==> config.mk <==
export PLATFORM = ihp-sg13g2
export DESIGN_NAME = str_vgen
export DESIGN_NICKNAME = d
export VERILOG_FILES = /design/src/rtl/str_vgen.sv
export SDC_FILE = /design/constraint.sdc
export NUM_CORES = 1
export LEC_CHECK = 0
export BUFFER_PORTS_ARGS = -buffer_cell sg13g2_buf_2
export CORE_AREA = 18 18 194 197
export CTS_CLUSTER_SIZE = 8
export DETAILED_ROUTE_END_ITERATION = 16
export DIE_AREA = 0 0 212 215
export PLACE_DENSITY = 0.56
export REMOVE_ABC_BUFFERS = 1
export SLEW_MARGIN = 5
export SYNTH_ARGS = -nofsm -noshare
export SYNTH_HDL_FRONTEND = slang
export SYNTH_SLANG_ARGS = --single-unit
==> constraint.sdc <==
create_clock -name i_clk -period 4.1 [get_ports i_clk]
set_input_delay 0.615 -clock i_clk [delete_from_list [all_inputs] [get_ports i_clk]]
set_output_delay 0.615 -clock i_clk [all_outputs]
set_load 0.01 [all_outputs]
==> src/rtl/str_vgen.sv <==
// str_vgen: raster test-pattern stream source with ready/valid back-pressure; STR_VGEN_FRM_TAG_EN puts an 8-bit frame tag in the top data byte
module str_vgen #(
  parameter int WIDTH  = 32,
  parameter int H_BITS = 12,
  parameter int V_BITS = 12
) (
  input  logic              i_clk,
  input  logic              i_rst,
  input  logic              i_start,
  input  logic              i_cont,
  input  logic              i_stop,
  input  logic [H_BITS-1:0] i_hsize,
  input  logic [V_BITS-1:0] i_vsize,
  input  logic [7:0]        i_line_gap,
  input  logic [1:0]        i_pattern,
  output logic [WIDTH-1:0]  o_str_data,
  output logic              o_str_vld,
  output logic              o_str_user,
  output logic              o_str_last,
  input  logic              i_str_rdy,
  output logic              o_busy,
  output logic              o_frm_done
);
  typedef enum logic [1:0] {IDLE, LINE, GAP, DONE} state_t;
  state_t st;
  logic [H_BITS-1:0] hs, x;
  logic [V_BITS-1:0] vs, y;
  logic [7:0] gap, gc;
  logic [1:0] pat;
  logic cont, go;
`ifdef STR_VGEN_FRM_TAG_EN
  logic [7:0] tag;
`endif
  function automatic logic [WIDTH-1:0] pix(input logic [1:0] p, input logic [H_BITS-1:0] px, input logic [V_BITS-1:0] py);
    logic [15:0] xx, yy;
    logic [WIDTH-1:0] d;
    xx = 16'(px);
    yy = 16'(py);
    d = p == 2'd0 ? WIDTH'({yy, xx}) : p == 2'd1 ? WIDTH'(px) : p == 2'd2 ? WIDTH'(py) : {WIDTH{xx[3] ^ yy[3]}};
`ifdef STR_VGEN_FRM_TAG_EN
    d[WIDTH-1 -: 8] = tag;
`endif
    return d;
  endfunction
  // a frame begins from IDLE on a start, or from DONE while continuous mode survives
  assign go = ((st == IDLE && i_start) || (st == DONE && cont && !i_stop)) && i_hsize != '0 && i_vsize != '0;
  // raster FSM: counters advance only on transfers, every output is registered
  always_ff @(posedge i_clk or posedge i_rst) begin
    if (i_rst) begin
      st <= IDLE;
      hs <= '0;
      vs <= '0;
      x <= '0;
      y <= '0;
      gap <= '0;
      gc <= '0;
      pat <= '0;
      cont <= 1'b0;
      o_str_data <= '0;
      o_str_vld <= 1'b0;
      o_str_user <= 1'b0;
      o_str_last <= 1'b0;
      o_busy <= 1'b0;
      o_frm_done <= 1'b0;
`ifdef STR_VGEN_FRM_TAG_EN
      tag <= '0;
`endif
    end else begin
      o_frm_done <= 1'b0;
      if (i_stop) cont <= 1'b0;
      if (go) begin
        hs <= i_hsize;
        vs <= i_vsize;
        gap <= i_line_gap;
        pat <= i_pattern;
        cont <= i_cont & ~i_stop;
        x <= '0;
        y <= '0;
        st <= LINE;
        o_busy <= 1'b1;
        o_str_vld <= 1'b1;
        o_str_user <= 1'b1;
        o_str_last <= i_hsize == H_BITS'(1);
        o_str_data <= pix(i_pattern, '0, '0);
      end else begin
        case (st)
          LINE: if (i_str_rdy) begin
            o_str_user <= 1'b0;
            if (o_str_last) begin
              x <= '0;
              if (y == vs - 1'b1) begin
                st <= DONE;
                o_str_vld <= 1'b0;
                o_str_last <= 1'b0;
                o_frm_done <= 1'b1;
`ifdef STR_VGEN_FRM_TAG_EN
                tag <= tag + 8'd1;
`endif
              end else begin
                y <= y + 1'b1;
                if (gap != 8'd0) begin
                  st <= GAP;
                  gc <= gap;
                  o_str_vld <= 1'b0;
                  o_str_last <= 1'b0;
                end else begin
                  o_str_last <= hs == H_BITS'(1);
                  o_str_data <= pix(pat, '0, y + 1'b1);
                end
              end
            end else begin
              x <= x + 1'b1;
              o_str_last <= x + 1'b1 == hs - 1'b1;
              o_str_data <= pix(pat, x + 1'b1, y);
            end
          end
          GAP: if (gc == 8'd1) begin
            st <= LINE;
            o_str_vld <= 1'b1;
            o_str_last <= hs == H_BITS'(1);
            o_str_data <= pix(pat, '0, y);
          end else begin
            gc <= gc - 8'd1;
          end
          DONE: begin
            st <= IDLE;
            o_busy <= 1'b0;
          end
          default: st <= IDLE;
        endcase
      end
    end
  end
endmodule
==> flow_summary.toml, run 1 <==
[route]
drt_iter0_markers = 357
drt-pass1-iter-count = 4
vias = 6098
final_antenna_net_count = 0
drc = 0
vias_per_cell = 6.76
wl_um = 26700
wl_per_cell_um = 29.6

[placed_design]
portBuffers = 76
post-dp-hpwl_um = 21100
place.gp.congestion = 0.512
pre_cts_slack_ps = 1630

[cts]
clockBufferDepth = 2
htree_levels = 4
cts_sinks = 99
cts_made_buffers = 17
holdBufCountCts = 0
clockRootBuffer = "buf_8"
clk_pin_slew_ps = 30
post-cts-setup-buffers = 0
clk_latency_ps = 320
cts_tree = "done"
cts.repair.resized = 0

[timing]
min_period_ps = 2480
tightest_slew_ps = 505
hold_viol_final = 0
rsz0062_at_grt = "no"
drv_fanout = 1
timing.slew.headroom_pct = 79.9
timing.fmax_mhz = 403
hold_slack_ps = 296
finalCritPeriodShare_pct = 60.6
setup-violations-final = 0
fin_skew_ps = 19.0
maxSlewViolCount = 0
fin_ws_ps = 1620

[die]
io_pins = 77
die_w_um = 212
initial_utilization_pct = 39.2
fp.dieH_um = 215
die_area_um2 = 45600
coreArea_um2 = 31200
nWellTaps = 0
num_rows = 47

[global_routing]
first_global_vias = 6193
antenna_found_initial = 0
grt_start_max_net_pins = 17
grt_overflow = 0
grt_pass1_wl_um = 41700
grt_use_total_pct = 7.98

[power_and_ir_drop]
total_power_mw = 4.42
power.leakage_nw = 1170
swShare_pct = 30.1
ir_worst_vdd_v = 0.00945
p_int_mw = 3.09
p_per_area_nw_per_um2 = 326
clockPowerShare_pct = 20.4
power_frac_comb_pct = 34.0
power_frac_seq_pct = 45.7
switchingPower_mw = 1.33

[cells_and_area]
layout_common_cells = "dfrbpq_1 (99), buf_1 (81), buf_2 (76)"
fillerInstances = 1909
nNetsFinal = 931
layout-drive-gt1-share_pct = 10.4
final_common_cell = "dfrbpq_1"
area_growth_pct = 10.8
insertedDiodeCount = 0

[critical_path]
critPathCaptureType = "flip-flop"
worst_path_most_repeated_cell = "or4_1"
crit_path_start_kind = "flip-flop"
rrSetupSlack_ps = 1620
required_ps = 4290
slowest_stage = "o21ai_1"
worstPathMaxFanout = 8
worstPathArrival_ps = 2670
path_class = "flip-flop to flip-flop"
slowest_delay_ps = 520
cp_cell_sequence = "or4_1 > or4_1 > nand3b_1 > a22oi_1 > nand3_1 > o21ai_1 > buf_1 > mux2_1"

[logic_synthesis]
synth_ff_type = "dfrbpq_1"
syn-cell-area_um2 = 12200
synth_area_leader_cell = "dfrbpq_1"
synth_cell_types = 30
syn-mean-instance-area_um2 = 15.1
syn_inst = 809
ys_seq_area_share_pct = 39.7
ys_ff_latch = 99
synth_warnings = 1
netlist.area_leader.share_pct = 39.7
netlist_top_cells_area = "dfrbpq_1 (40%), mux2_1 (9.2%), buf_1 (4.7%), xnor2_1 (4.6%), o21ai_1 (4.2%)"

[hold_path]
min_path_type = "flip-flop to flip-flop"

[run_status]
status = "finished, violations left"
violations = "fanout limit"

[flow_run]
drv_cap = 0
==> power groups by stage <==
| stage | Clock (mW) | Combinational [mW] | Sequential (mW) |
|---|---|---|---|
| global placement | 0 | 1.49 | 2.04 |
| CTS | 0.914 | 1.50 | 2.03 |
| floorplan | 0 | 1.07 | 2.04 |
| finish | 0.901 | 1.50 | 2.02 |
| global route | 0.958 | 1.66 | 2.06 |
| detailed placement | 0 | 1.50 | 2.04 |
==> metal layers <==
layer	share of wire, %	routed length (um)	vias up	track usage, %
Metal2	50	13400	2846	19.5
Metal3	47	12400	142	13.0
Metal1	-	-	3110	-
Metal4	3.1	839	0	0.247
Metal5	0	0	-	0
==> kinds of logic after synthesis <==
family	Yosys count	share of synthesized area [%]
simple gates	308	23.3
flops	99	39.7
xor+xnor	53	6.29
buf+inv	124	7.64
mux	62	9.20
compound gates	163	13.9
==> final cells by class <==
cell class / instances / area (um^2) / area share [%]
clock buffer: 17 / 749 / 5.53
clock inverter: 13 / 70.8 / 0.522
inverter: 30 / 163 / 1.20
multi-input combinational: 586 / 6440 / 47.5
sequential: 99 / 4850 / 35.8
timing repair buffer: 157 / 1280 / 9.42
==> state kept, by name, summed over array words and instances, names as in the netlist, 2 cells and up <==
signal / count
hs: 12
x: 12
y: 12
gap: 8
vs: 12
o_str_data: 25
pat: 2
gc: 8
st: 2
==> synthesized netlist by cell type, drive strengths merged, types with 22 or more instances <==
cell type	n
a21oi	46
a221oi	22
a22oi	23
buf	94
dfrbpq	99
inv	30
mux2	62
nand2	56
nand3	43
nor2	52
nor3	29
nor4	26
o21ai	56
xnor2	39
==> worst paths after layout <==
path	startpoint	to	cells after the start
max in group asynchronous	i_rst	gc[3]$_DFFE_PP0P_	5
min	cont$_DFFE_PP0P_	cont$_DFFE_PP0P_	2
min in group asynchronous	i_rst	x[6]$_DFFE_PP0P_	2
max reg2reg	vs[1]$_DFFE_PP0P_	o_str_data[2]$_DFFE_PP0P_	8
max	vs[1]$_DFFE_PP0P_	o_str_data[2]$_DFFE_PP0P_	8
min reg2reg	cont$_DFFE_PP0P_	cont$_DFFE_PP0P_	2
==> stage by stage <==
step                      setup TNS, ps  utilization [%]  instances  area, um^2
after CTS                             0             43.4        902       13600
after global placement                0             40.8        872       12700
after detailed placement              0             40.8        872       12700
final                                 0             43.4        902       13600
after floorplan                  -19590                -        715       11500
after global routing                  0             43.4        902       13600
==> critical path: cells and delay by family, from the launching register on <==
kind | cells | cell delay, ps
AOI/OAI and AO/OA | 2 | 660
buffers and inverters | 1 | 300
DFF | 1 | 230
muxes | 1 | 200
and+or+nand+nor | 4 | 960
(Power assumes the default switching activity.)
==> inputs of run 2 (changes only) <==
--- a/config.mk
+++ b/config.mk
@@ -10,7 +10,7 @@
 export CTS_CLUSTER_SIZE = 8
 export DETAILED_ROUTE_END_ITERATION = 16
 export DIE_AREA = 0 0 212 215
-export PLACE_DENSITY = 0.56
+export PLACE_DENSITY = 0.58
 export REMOVE_ABC_BUFFERS = 1
 export SLEW_MARGIN = 5
 export SYNTH_ARGS = -nofsm -noshare
==> constraint.sdc (replaced) <==
create_clock -name i_clk -period 2.25 [get_ports i_clk]
set_input_delay 0.3375 -clock i_clk [delete_from_list [all_inputs] [get_ports i_clk]]
set_output_delay 0.3375 -clock i_clk [all_outputs]
set_load 0.01 [all_outputs]
==> run 2 against run 1 <==
Against the previous run:
- the flow still finishes with violations (fanout limit)
- clock skew fell by 16 ps
- power up 83%
- worst hold slack worse by 140 ps
- combinational power up 87%
- critical path depth up 3
- clock-buffer cell count is the same
- sequential cell count is the same
- die area unchanged
- sequential power rose by 82%
==> flow_summary.toml, run 2 (same netlist as run 1, synthesis figures left out) <==
[cells_and_area]
fillerInstances = 1925
top_register = "o_str_data"
layout-drive-gt1-share_pct = 11.0
post-route-util_pct = 44.1
largest_reg_flops = 25
insertedDiodeCount = 0
nNetsFinal = 956
layout_common_cells = "dfrbpq_1 (99), buf_1 (99), buf_2 (83)"
area_growth_pct = 12.5

[run_status]
status = "finished, violations left"
violations = "fanout limit"

[timing]
tightest_slew_ps = 434
min_period_ps = 2020
timing.slew.headroom_pct = 82.7
hold_slack_ps = 158
timing.fmax_mhz = 496
fin_skew_ps = 2.74
finalCritPeriodShare_pct = 89.6
maxSlewViolCount = 0
setup-violations-final = 0
hold_viol_final = 0
rsz0062_at_grt = "no"
drv_fanout = 1

[critical_path]
required_ps = 2430
critPathCaptureType = "flip-flop"
rr_worst_depth = 11
path_class = "flip-flop to flip-flop"
crit_path_start_kind = "flip-flop"
worstPathArrival_ps = 2200
worstPathMaxFanout = 8

[cts]
clk_latency_ps = 300
clk_pin_slew_ps = 30
cts_made_buffers = 17
clockBufferDepth = 2
cts_tree = "done"
htree_levels = 4
clockRootBuffer = "buf_8"
holdBufCountCts = 0
cts_sinks = 99

[die]
die_w_um = 212
coreArea_um2 = 31200
io_pins = 77
nWellTaps = 0
initial_utilization_pct = 39.2
fp.dieH_um = 215
die_area_um2 = 45600
num_rows = 47

[route]
wl_um = 27200
highest_layer = "Metal5"
drt_iter0_markers = 364
wl_metal3_um = 12300
wl_metal4_um = 883
metal2_length_um = 14000
wl_per_cell_um = 29.3
vias = 6170
drt-pass1-iter-count = 5
drc = 0
final_antenna_net_count = 0
vias_per_cell = 6.66

[global_routing]
grt_pass1_wl_um = 41900
antenna_found_initial = 0
grt_start_max_net_pins = 17
grt_overflow = 0
first_global_vias = 6146
grt_use_total_pct = 8.09

[placed_design]
portBuffers = 76
place.gp.congestion = 0.508
post-dp-hpwl_um = 21500

[power_and_ir_drop]
p_per_area_nw_per_um2 = 590
ir_worst_vdd_v = 0.00997
power.leakage_nw = 1160

[hold_path]
hold-path-cell-count = 2
min_path_type = "input pin to flip-flop"

[flow_run]
drv_cap = 0
==> run 2: repair_timing <==
action	in CTS	in global routing
setup buffers	0	4
setup endpoints to repair	0	23
gates resized for setup	0	1
==> run 2: worst paths after layout <==
check,start,to,slack [ps]
max,vs[0]$_DFFE_PP0P_,y[3]$_DFFE_PP0P_,230
min,i_stop,cont$_DFFE_PP0P_,160
max reg2reg,vs[0]$_DFFE_PP0P_,y[3]$_DFFE_PP0P_,230
min reg2reg,cont$_DFFE_PP0P_,cont$_DFFE_PP0P_,300
max in group asynchronous,i_rst,o_str_data[24]$_DFFE_PP0P_,1240
min in group asynchronous,i_rst,hs[2]$_DFFE_PP0P_,370
==> run 2: layout make-up <==
class / count / area (um^2) / area share, %
sequential: 99 / 4850 / 35.2
timing repair buffer: 182 / 1470 / 10.7
clock buffer: 17 / 749 / 5.45
multi-input combinational: 586 / 6460 / 46.9
clock inverter: 13 / 70.8 / 0.514
inverter: 30 / 163 / 1.19
==> run 2: metrics by stage <==
stage	TNS [ps]	total power, mW	setup WS, ps	instances	cell area, um^2
4_1_cts	0	8.14	115	923	13700
3_3_place_gp	0	6.46	190	893	12900
6_report	0	8.12	234	927	13800
5_1_grt	0	8.60	46.8	927	13800
3_5_place_dp	0	6.48	135	893	12900
2_1_floorplan	-136080	5.67	-2350	715	11500
==> run 2: power by group <==
| part | total (mW) | internal [mW] | switching (mW) |
|---|---|---|---|
| Combinational | 2.80 | 1.30 | 1.49 |
| Sequential | 3.68 | 3.29 | 0.395 |
| Clock | 1.64 | 1.08 | 0.553 |
==> run 2: worst max-delay path, stage by stage (launching register included) <==
cell,delay [ps]
dfrbpq_1,230
or4_1,240
buf_1,110
nor4_1,160
a21oi_1,70
a22oi_1,140
nand3_1,150
buf_1,160
buf_1,150
buf_1,180
a221oi_1,160
or3_1,130
==> run 2: per-layer routing <==
| metal | global-route usage [%] | vias up |
|---|---|---|
| Metal4 | 0 | 4 |
| Metal1 | - | 3162 |
| Metal5 | 0 | - |
| Metal2 | 20.2 | 2835 |
| Metal3 | 13.0 | 169 |
